[src/rtl/ft_pkg.sv]
// Shared definitions for the lockstep recovery sequencer: FSM state
// encoding and the debug-bus addresses used to rewrite core state.
package ft_pkg;

    typedef enum logic [2:0] {
        ST_IDLE,
        ST_HALT,
        ST_WAIT_HALT,
        ST_WR_GPR,
        ST_WR_NPC,
        ST_RESUME
    } ft_state_e;

    localparam logic [14:0] DBG_GPR_BASE = 15'h0400;
    localparam logic [14:0] DBG_NPC_ADDR = 15'h2000;

    // Debug-bus address of GPR idx: one 32-bit word per register.
    function automatic logic [14:0] gpr_dbg_addr(input logic [4:0] idx);
        return DBG_GPR_BASE + {8'd0, idx, 2'b00};
    endfunction

endpackage

[src/rtl/ft_shadow_rf.sv]
// Shadow register file: NUM_GPR x 32 bits, one write port fed by agreed
// lockstep writes, one combinational read port used while replaying the
// GPRs into the cores. x0 is not stored and always reads as zero.
module ft_shadow_rf #(
    parameter int NUM_GPR = 32
) (
    input  logic        clk_i,
    input  logic        rst_ni,
    input  logic        we_i,
    input  logic [4:0]  waddr_i,
    input  logic [31:0] wdata_i,
    input  logic [4:0]  raddr_i,
    output logic [31:0] rdata_o
);

    localparam int IDX_W = $clog2(NUM_GPR);

    logic [31:0] w_rd [NUM_GPR];

    assign w_rd[0] = '0;

    for (genvar g = 1; g < NUM_GPR; g++) begin : g_reg
        logic [31:0] r_q;

        // One shadow GPR, loaded only by an agreed write to its address.
        // NOTE: every entry has an async reset so a recovery after reset
        // replays a known all-zero state; this rules out a RAM macro.
        always_ff @(posedge clk_i or negedge rst_ni) begin
            if (!rst_ni) begin
                r_q <= '0;
            end else if (we_i && (waddr_i == 5'(g))) begin
                r_q <= wdata_i;
            end
        end

        assign w_rd[g] = r_q;
    end

    assign rdata_o = w_rd[raddr_i[IDX_W-1:0]];

endmodule

[src/rtl/ft_recovery_ctrl.sv]
// Lockstep recovery sequencer for the dual-core fault-tolerant SoC.
// Compares both cores' regfile write ports every cycle, keeps a shadow RF
// and checkpoint PC from agreeing writes, and on divergence halts both
// cores, rewrites every GPR and the NPC over debug, then resumes them.
// Optional: define FT_ERR_CNT_EN to add the saturating err_cnt_o counter.
module ft_recovery_ctrl
    import ft_pkg::*;
#(
    parameter int NUM_GPR = 32
`ifdef FT_ERR_CNT_EN
    , parameter int CNT_W = 16
`endif
) (
    input  logic        clk_i,
    input  logic        rst_ni,
    input  logic        we_a_i,
    input  logic        we_b_i,
    input  logic [4:0]  addr_a_i,
    input  logic [4:0]  addr_b_i,
    input  logic [31:0] data_a_i,
    input  logic [31:0] data_b_i,
    input  logic [31:0] pc_i,
    output logic        dbg_halt_o,
    output logic        dbg_resume_o,
    input  logic        dbg_halted_a_i,
    input  logic        dbg_halted_b_i,
    output logic        dbg_req_a_o,
    output logic        dbg_req_b_o,
    input  logic        dbg_gnt_a_i,
    input  logic        dbg_gnt_b_i,
    output logic        dbg_we_o,
    output logic [14:0] dbg_addr_o,
    output logic [31:0] dbg_wdata_o,
    output logic        busy_o,
    output logic        recovered_o
`ifdef FT_ERR_CNT_EN
    , output logic [CNT_W-1:0] err_cnt_o
`endif
);

    localparam logic [4:0] LAST_IDX = 5'(NUM_GPR - 1);

    ft_state_e   r_state;
    ft_state_e   w_state_next;
    logic [4:0]  r_idx;
    logic        r_done_a;
    logic        r_done_b;
    logic [31:0] r_ckpt_pc;

    logic        w_mismatch;
    logic        w_agree_we;
    logic        w_in_write;
    logic        w_done_a;
    logic        w_done_b;
    logic        w_both_done;
    logic [31:0] w_shadow_rd;

    assign w_mismatch = (we_a_i != we_b_i) |
                        (we_a_i & we_b_i & ((addr_a_i != addr_b_i) | (data_a_i != data_b_i)));
    assign w_agree_we = we_a_i & we_b_i & ~w_mismatch & (addr_a_i != 5'd0);

    // A core's write is done once its grant has been sampled with its request up.
    assign w_in_write  = (r_state == ST_WR_GPR) | (r_state == ST_WR_NPC);
    assign w_done_a    = r_done_a | (w_in_write & dbg_gnt_a_i);
    assign w_done_b    = r_done_b | (w_in_write & dbg_gnt_b_i);
    assign w_both_done = w_in_write & w_done_a & w_done_b;

    ft_shadow_rf #(
        .NUM_GPR (NUM_GPR)
    ) u_shadow_rf (
        .clk_i   (clk_i),
        .rst_ni  (rst_ni),
        .we_i    (w_agree_we),
        .waddr_i (addr_a_i),
        .wdata_i (data_a_i),
        .raddr_i (r_idx),
        .rdata_o (w_shadow_rd)
    );

    // FSM state register.
    // NOTE: clocked state uses non-blocking assignments so every flop samples
    // pre-edge values regardless of block ordering.
    always_ff @(posedge clk_i or negedge rst_ni) begin
        if (!rst_ni) begin
            r_state <= ST_IDLE;
        end else begin
            r_state <= w_state_next;
        end
    end

    // Next-state decode and all debug/status outputs.
    // NOTE: every output gets a default first so no path leaves one unassigned
    // and no latch is inferred.
    always_comb begin
        w_state_next = r_state;
        dbg_halt_o   = 1'b0;
        dbg_resume_o = 1'b0;
        dbg_req_a_o  = 1'b0;
        dbg_req_b_o  = 1'b0;
        dbg_we_o     = 1'b0;
        dbg_addr_o   = '0;
        dbg_wdata_o  = '0;
        busy_o       = (r_state != ST_IDLE);
        recovered_o  = 1'b0;

        case (r_state)
            ST_IDLE: begin
                if (w_mismatch) w_state_next = ST_HALT;
            end
            ST_HALT: begin
                dbg_halt_o   = 1'b1;
                w_state_next = ST_WAIT_HALT;
            end
            ST_WAIT_HALT: begin
                if (dbg_halted_a_i && dbg_halted_b_i) w_state_next = ST_WR_GPR;
            end
            ST_WR_GPR: begin
                dbg_we_o    = 1'b1;
                dbg_addr_o  = gpr_dbg_addr(r_idx);
                dbg_wdata_o = w_shadow_rd;
                dbg_req_a_o = ~r_done_a;
                dbg_req_b_o = ~r_done_b;
                if (w_both_done && (r_idx == LAST_IDX)) w_state_next = ST_WR_NPC;
            end
            ST_WR_NPC: begin
                dbg_we_o    = 1'b1;
                dbg_addr_o  = DBG_NPC_ADDR;
                dbg_wdata_o = r_ckpt_pc;
                dbg_req_a_o = ~r_done_a;
                dbg_req_b_o = ~r_done_b;
                if (w_both_done) w_state_next = ST_RESUME;
            end
            ST_RESUME: begin
                dbg_resume_o = 1'b1;
                recovered_o  = 1'b1;
                w_state_next = ST_IDLE;
            end
            default: begin
                w_state_next = ST_IDLE;
            end
        endcase
    end

    // GPR index and per-core handshake flags for the debug write sequence.
    always_ff @(posedge clk_i or negedge rst_ni) begin
        if (!rst_ni) begin
            r_idx    <= 5'd1;
            r_done_a <= 1'b0;
            r_done_b <= 1'b0;
        end else begin
            if (r_state != ST_WR_GPR) begin
                r_idx <= 5'd1;
            end else if (w_both_done && (r_idx != LAST_IDX)) begin
                r_idx <= r_idx + 5'd1;
            end

            if (!w_in_write || w_both_done) begin
                r_done_a <= 1'b0;
                r_done_b <= 1'b0;
            end else begin
                r_done_a <= w_done_a;
                r_done_b <= w_done_b;
            end
        end
    end

    // Checkpoint PC tracks core 0 while idle and agreeing; frozen otherwise.
    always_ff @(posedge clk_i or negedge rst_ni) begin
        if (!rst_ni) begin
            r_ckpt_pc <= '0;
        end else if ((r_state == ST_IDLE) && !w_mismatch) begin
            r_ckpt_pc <= pc_i;
        end
    end

`ifdef FT_ERR_CNT_EN
    logic [CNT_W-1:0] r_err_cnt;

    // Saturating count of recoveries started (IDLE -> HALT only).
    always_ff @(posedge clk_i or negedge rst_ni) begin
        if (!rst_ni) begin
            r_err_cnt <= '0;
        end else if ((r_state == ST_IDLE) && w_mismatch && (r_err_cnt != '1)) begin
            r_err_cnt <= r_err_cnt + 1'b1;
        end
    end

    assign err_cnt_o = r_err_cnt;
`endif

endmodule

[config.mk]
export PLATFORM = asap7
export DESIGN_NAME = ft_recovery_ctrl
export DESIGN_NICKNAME = d
export VERILOG_FILES = /design/src/rtl/ft_pkg.sv /design/src/rtl/ft_shadow_rf.sv /design/src/rtl/ft_recovery_ctrl.sv
export SDC_FILE = /design/constraint.sdc
export NUM_CORES = 2
export LEC_CHECK = 0
export ABC_AREA = 1
export BUFFER_PORTS_ARGS = -buffer_cell BUFx2_ASAP7_75t_R
export CAP_MARGIN = 20
export CORE_ASPECT_RATIO = 0.7
export CORE_MARGIN = 1
export CORE_UTILIZATION = 32
export CORNER = TC
export DETAILED_ROUTE_END_ITERATION = 6
export PLACE_DENSITY = 0.58
export SYNTH_ARGS = -nofsm -noshare
export SYNTH_HDL_FRONTEND = slang
export SYNTH_SLANG_ARGS = --single-unit
[constraint.sdc]
# times in ps, capacitances in fF
create_clock -name clk_i -period 700 [get_ports clk_i]
set_clock_uncertainty 15 [all_clocks]
set_input_delay 70 -clock clk_i [delete_from_list [all_inputs] [get_ports clk_i]]
set_output_delay 70 -clock clk_i [all_outputs]
set_load 2 [all_outputs]
==> key figures <==
Routing
  – DR pass1 iterations: 7
  – First DRT Iteration DRCs: 1747
  – Total wire length: between 30 and 40 mm
  – M4 wire len: approximately 5.7 mm
  – Via count: about 76000
  – DRC Markers: 0
  – M3 WL: 14.3 mm
  – M2 wire length: between 10 and 15 mm
  – DRT antenna net count: 0
  – Routed len/inst: 3.71 microns
  – Vias/cell: between 8 and 9

Worst setup path
  – Worst R2R End: r_idx[0]
  – Setup slack, reg-to-reg: between 200 and 250 ps
  – CP required: approximately 620 ps
  – Crit Reg-Reg Startpoint: r_state[0]
  – Startpoint types: flop
  – Crit path max fanout: roughly 120
  – Setup crit end kind: output port
  – CP Data Arrival Time: roughly 610 ps
  – FF-to-FF path depth: 10
  – Worst Setup Path Type: flop to output port

Finish
  – Commonest non-fill, non-tap cells in the layout: OAI21x1, INVx1, DFFASRHQNx1, TIEHIx1, NAND3x1
  – Nets: around 8300
  – Most common cell after layout, fill and taps aside: OAI21x1
  – N_diodes: 0
  – Area grow syn2layout: 6.84%
  – Layout cell share with drive strength beyond 1: 0.141
  – Fill count: between 10000 and 15000

Place
  – Detailed Place HPWL: between 15 and 20 mm
  – Routability cong.: between 0.5 and 0.6
  – PortBufs: 159

Power and ir drop
  – Power Total: around 3.5 mW
  – Leak: between 800 and 900 nW
  – Pwr dens: about 3100 mW/mm^2
  – Worst vdd ir: roughly 2.9 mV

Timing
  – Max_slew headroom: -0.259
  – F_max: roughly 1400 MHz
  – Final period util: 0.997
  – Setup violations, final: 0
  – RSZ-0062 raised after global routing: no
  – Max Transition Viols Final: 97
  – Crit path time final: 698 ps
  – Slew @ Worst Pin: between 400 and 500 ps
  – Final hold vios: 0
  – Setup TNS: 0 ps

Synth
  – Cell variety after synth: 40
  – Register bit total from synthesis: between 1000 and 1500
  – Syn avg cell area: around 0.14 sq um
  – Main combinational cell family by area after synthesis: simple AND/OR/NAND/NOR gates
  – Sequential share of the synthesized area: 0.371
  – Synth area leaders: DFFASRHQNx1, NAND3x1, OAI21x1, NAND2x1, INVx1
  – XOR/XNOR share of the synthesized area: 0.00247
  – Mapped cell area: 0.00106 sq mm
  – Adder and majority gate portion of the synthesized area: 0
  – Compound-Gate Fraction of Synth Area: 0.227
  – Synth warn: 1
  – Synth area leader: DFFASRHQNx1
  – Simple-gate share of the synthesized area: 0.287
  – Post-synth top area share: 0.371
  – Post-synthesis cell count: between 7000 and 8000

Hold path
  – Worst min-delay path startpoint: data_a_i[24]
  – Hold Path Class: input port to flop
  – Min-Delay Endpoint: u_shadow_rf.g_reg[16].r_q[24]
  – Hold depth: 3

Run
  – Max-cap violations: 0

GRT
  – Total global-route track usage: 0.108
  – First-pass GRT wire length: about 45 mm
  – Overflow after GRT: 0
  – Number of global-route vias before repair: around 63000
  – Largest net degree at the start of global routing: about 200

Status
  – Failing checks: max-slew violations
  – Status: complete, but fails checks

Clocking
  – Max clock buf depth: 3
  – Clk Latency, worst-skew pair: approximately 100 ps
  – Clock transition at path regs: between 15 and 20 ps
  – Cts bufs inserted: 55
  – TritonCTS clock tree: done
  – Root buffer cell: BUFx16f
  – H-tree lvl count: 2
  – Clock Sinks: between 1000 and 1500

Floorplan
  – Row cnt: 177
  – Chip Height: approximately 50 microns
  – Die ar.: roughly 0.0035 sq mm
  – Die width: 70.7 microns
  – Initial core utilization: 0.322
  – Core area: between 0.003 and 0.004 sq mm
  – Io pins: 168
flip-flops by register name, summed over array words and instances, names as in the netlist:
name	cells
r_ckpt_pc	32
r_done_a	1
r_done_b	1
r_idx	5
r_state	3
u_shadow_rf.g.r_q	992
what timing repair did:
item | 4_1_cts | 5_1_grt
setup buffers | 1 | 5
cloned | 0 | 1
resized for setup | 1 | 0
pin swaps | 0 | 3
setup endpoints to repair | 2 | 5
endpoints found under the hold margin | 87 | 0
hold buffers | 109 | 0
cell type report:
cell class | count | area (sq um) | area share
multi-input combinational | 4470 | 546 | 0.483
tie | 1042 | 45.6 | 0.0404
timing repair inverter | 1 | 0.0583 | 0.0000517
inverter | 1087 | 48.6 | 0.0430
sequential | 1034 | 392 | 0.347
clock inverter | 12 | 1.27 | 0.00112
clock buffer | 85 | 29.1 | 0.0258
tap | 533 | 15.5 | 0.0138
timing repair buffer | 541 | 50.9 | 0.0451
cell usage after synthesis:
library cell	count
AND2x2	21
INVx2	7
NAND3x1	1033
NOR2x2	1
AND4x1	11
TIELOx1	1
OA21x2	166
TIEHIx1	1
NAND2x1	945
OAI21x1	1143
AND3x1	36
OR4x1	32
INVx3	2
BUFx3	65
AOI221x1	161
AO221x1	49
AO21x1	395
BUFx4	24
XOR2x1	1
BUFx12f	55
BUFx6f	35
NOR3x1	4
BUFx4f	11
NOR3x2	2
AOI22x1	19
AO22x1	30
NAND2x2	245
AOI21x1	7
INVx1	1078
BUFx2	562
AO32x1	4
XNOR2x2	7
BUFx5	10
OA211x2	51
OAI22x1	6
NAND3x2	2
XOR2x2	6
XNOR2x1	2
DFFASRHQNx1	1034
NOR2x1	91
worst max-delay path, stage by stage, from the launching register on:
cell	delay (ps)
DFFASRHQNx1	77
INVx5	20
BUFx24	37
BUFx24	30
AO21x1	77
OA211x2	42
NOR2x1	18
OAI21x1	18
NAND3x1	28
BUFx2	30
metrics by stage:
step                      cells  instance area, sq um  hold WS [ps]  utilization  setup slack (ps)
after global placement     8589                  1090          41.5        0.332               115
after detailed placement   8589                  1090          41.4        0.332               129
after floorplan            8395                  1100          28.3            -               314
after CTS                  8796                  1130         0.657        0.344              19.4
after global routing       8805                  1130          11.7        0.344              1.73
final                      8805                  1130          14.1        0.344              2.44
layer usage:
| layer | global-route usage | share of wire | vias to the layer above |
|---|---|---|---|
| M7 | 0 | 0 | - |
| M6 | 0 | 0.000031 | 0 |
| M5 | 0.00738 | 0.0099 | 4 |
| M4 | 0.0509 | 0.17 | 268 |
| M3 | 0.196 | 0.44 | 6365 |
| M2 | 0.277 | 0.38 | 44550 |
| M1 | - | - | 24683 |
worst max path at each step:
stage | start | end | slack [ps] | depth (start not counted)
after floorplan | data_a_i[23] | u_shadow_rf.g_reg[31].r_q[0] | 314 | 14
after global placement | r_idx[0] | dbg_wdata_o[13] | 115 | 9
after detailed placement | r_idx[0] | dbg_wdata_o[13] | 129 | 9
after CTS | r_idx[0] | dbg_wdata_o[13] | 19 | 9
after global routing | r_idx[0] | dbg_wdata_o[13] | 2 | 10
final | r_idx[0] | dbg_wdata_o[1] | 2 | 9
cells by family (layout without fill, tap and decap cells):
logic type | count (synthesis) | after routing
other | 2 | 1042
AOI/OAI and AO/OA | 2031 | 2031
DFF | 1034 | 1034
xor gates and xnor gates | 16 | 16
and+or+nand+nor | 2423 | 2423
buffers and inverters | 1849 | 1726
power breakdown:
| part | internal, mW | switching (mW) | total (mW) |
|---|---|---|---|
| sequential | 1.01 | 0.0274 | 1.03 |
| clock | 0.930 | 0.669 | 1.60 |
| combinational | 0.321 | 0.581 | 0.902 |
| total | 2.26 | 1.28 | 3.54 |
Power figures use the tool's default switching activity.
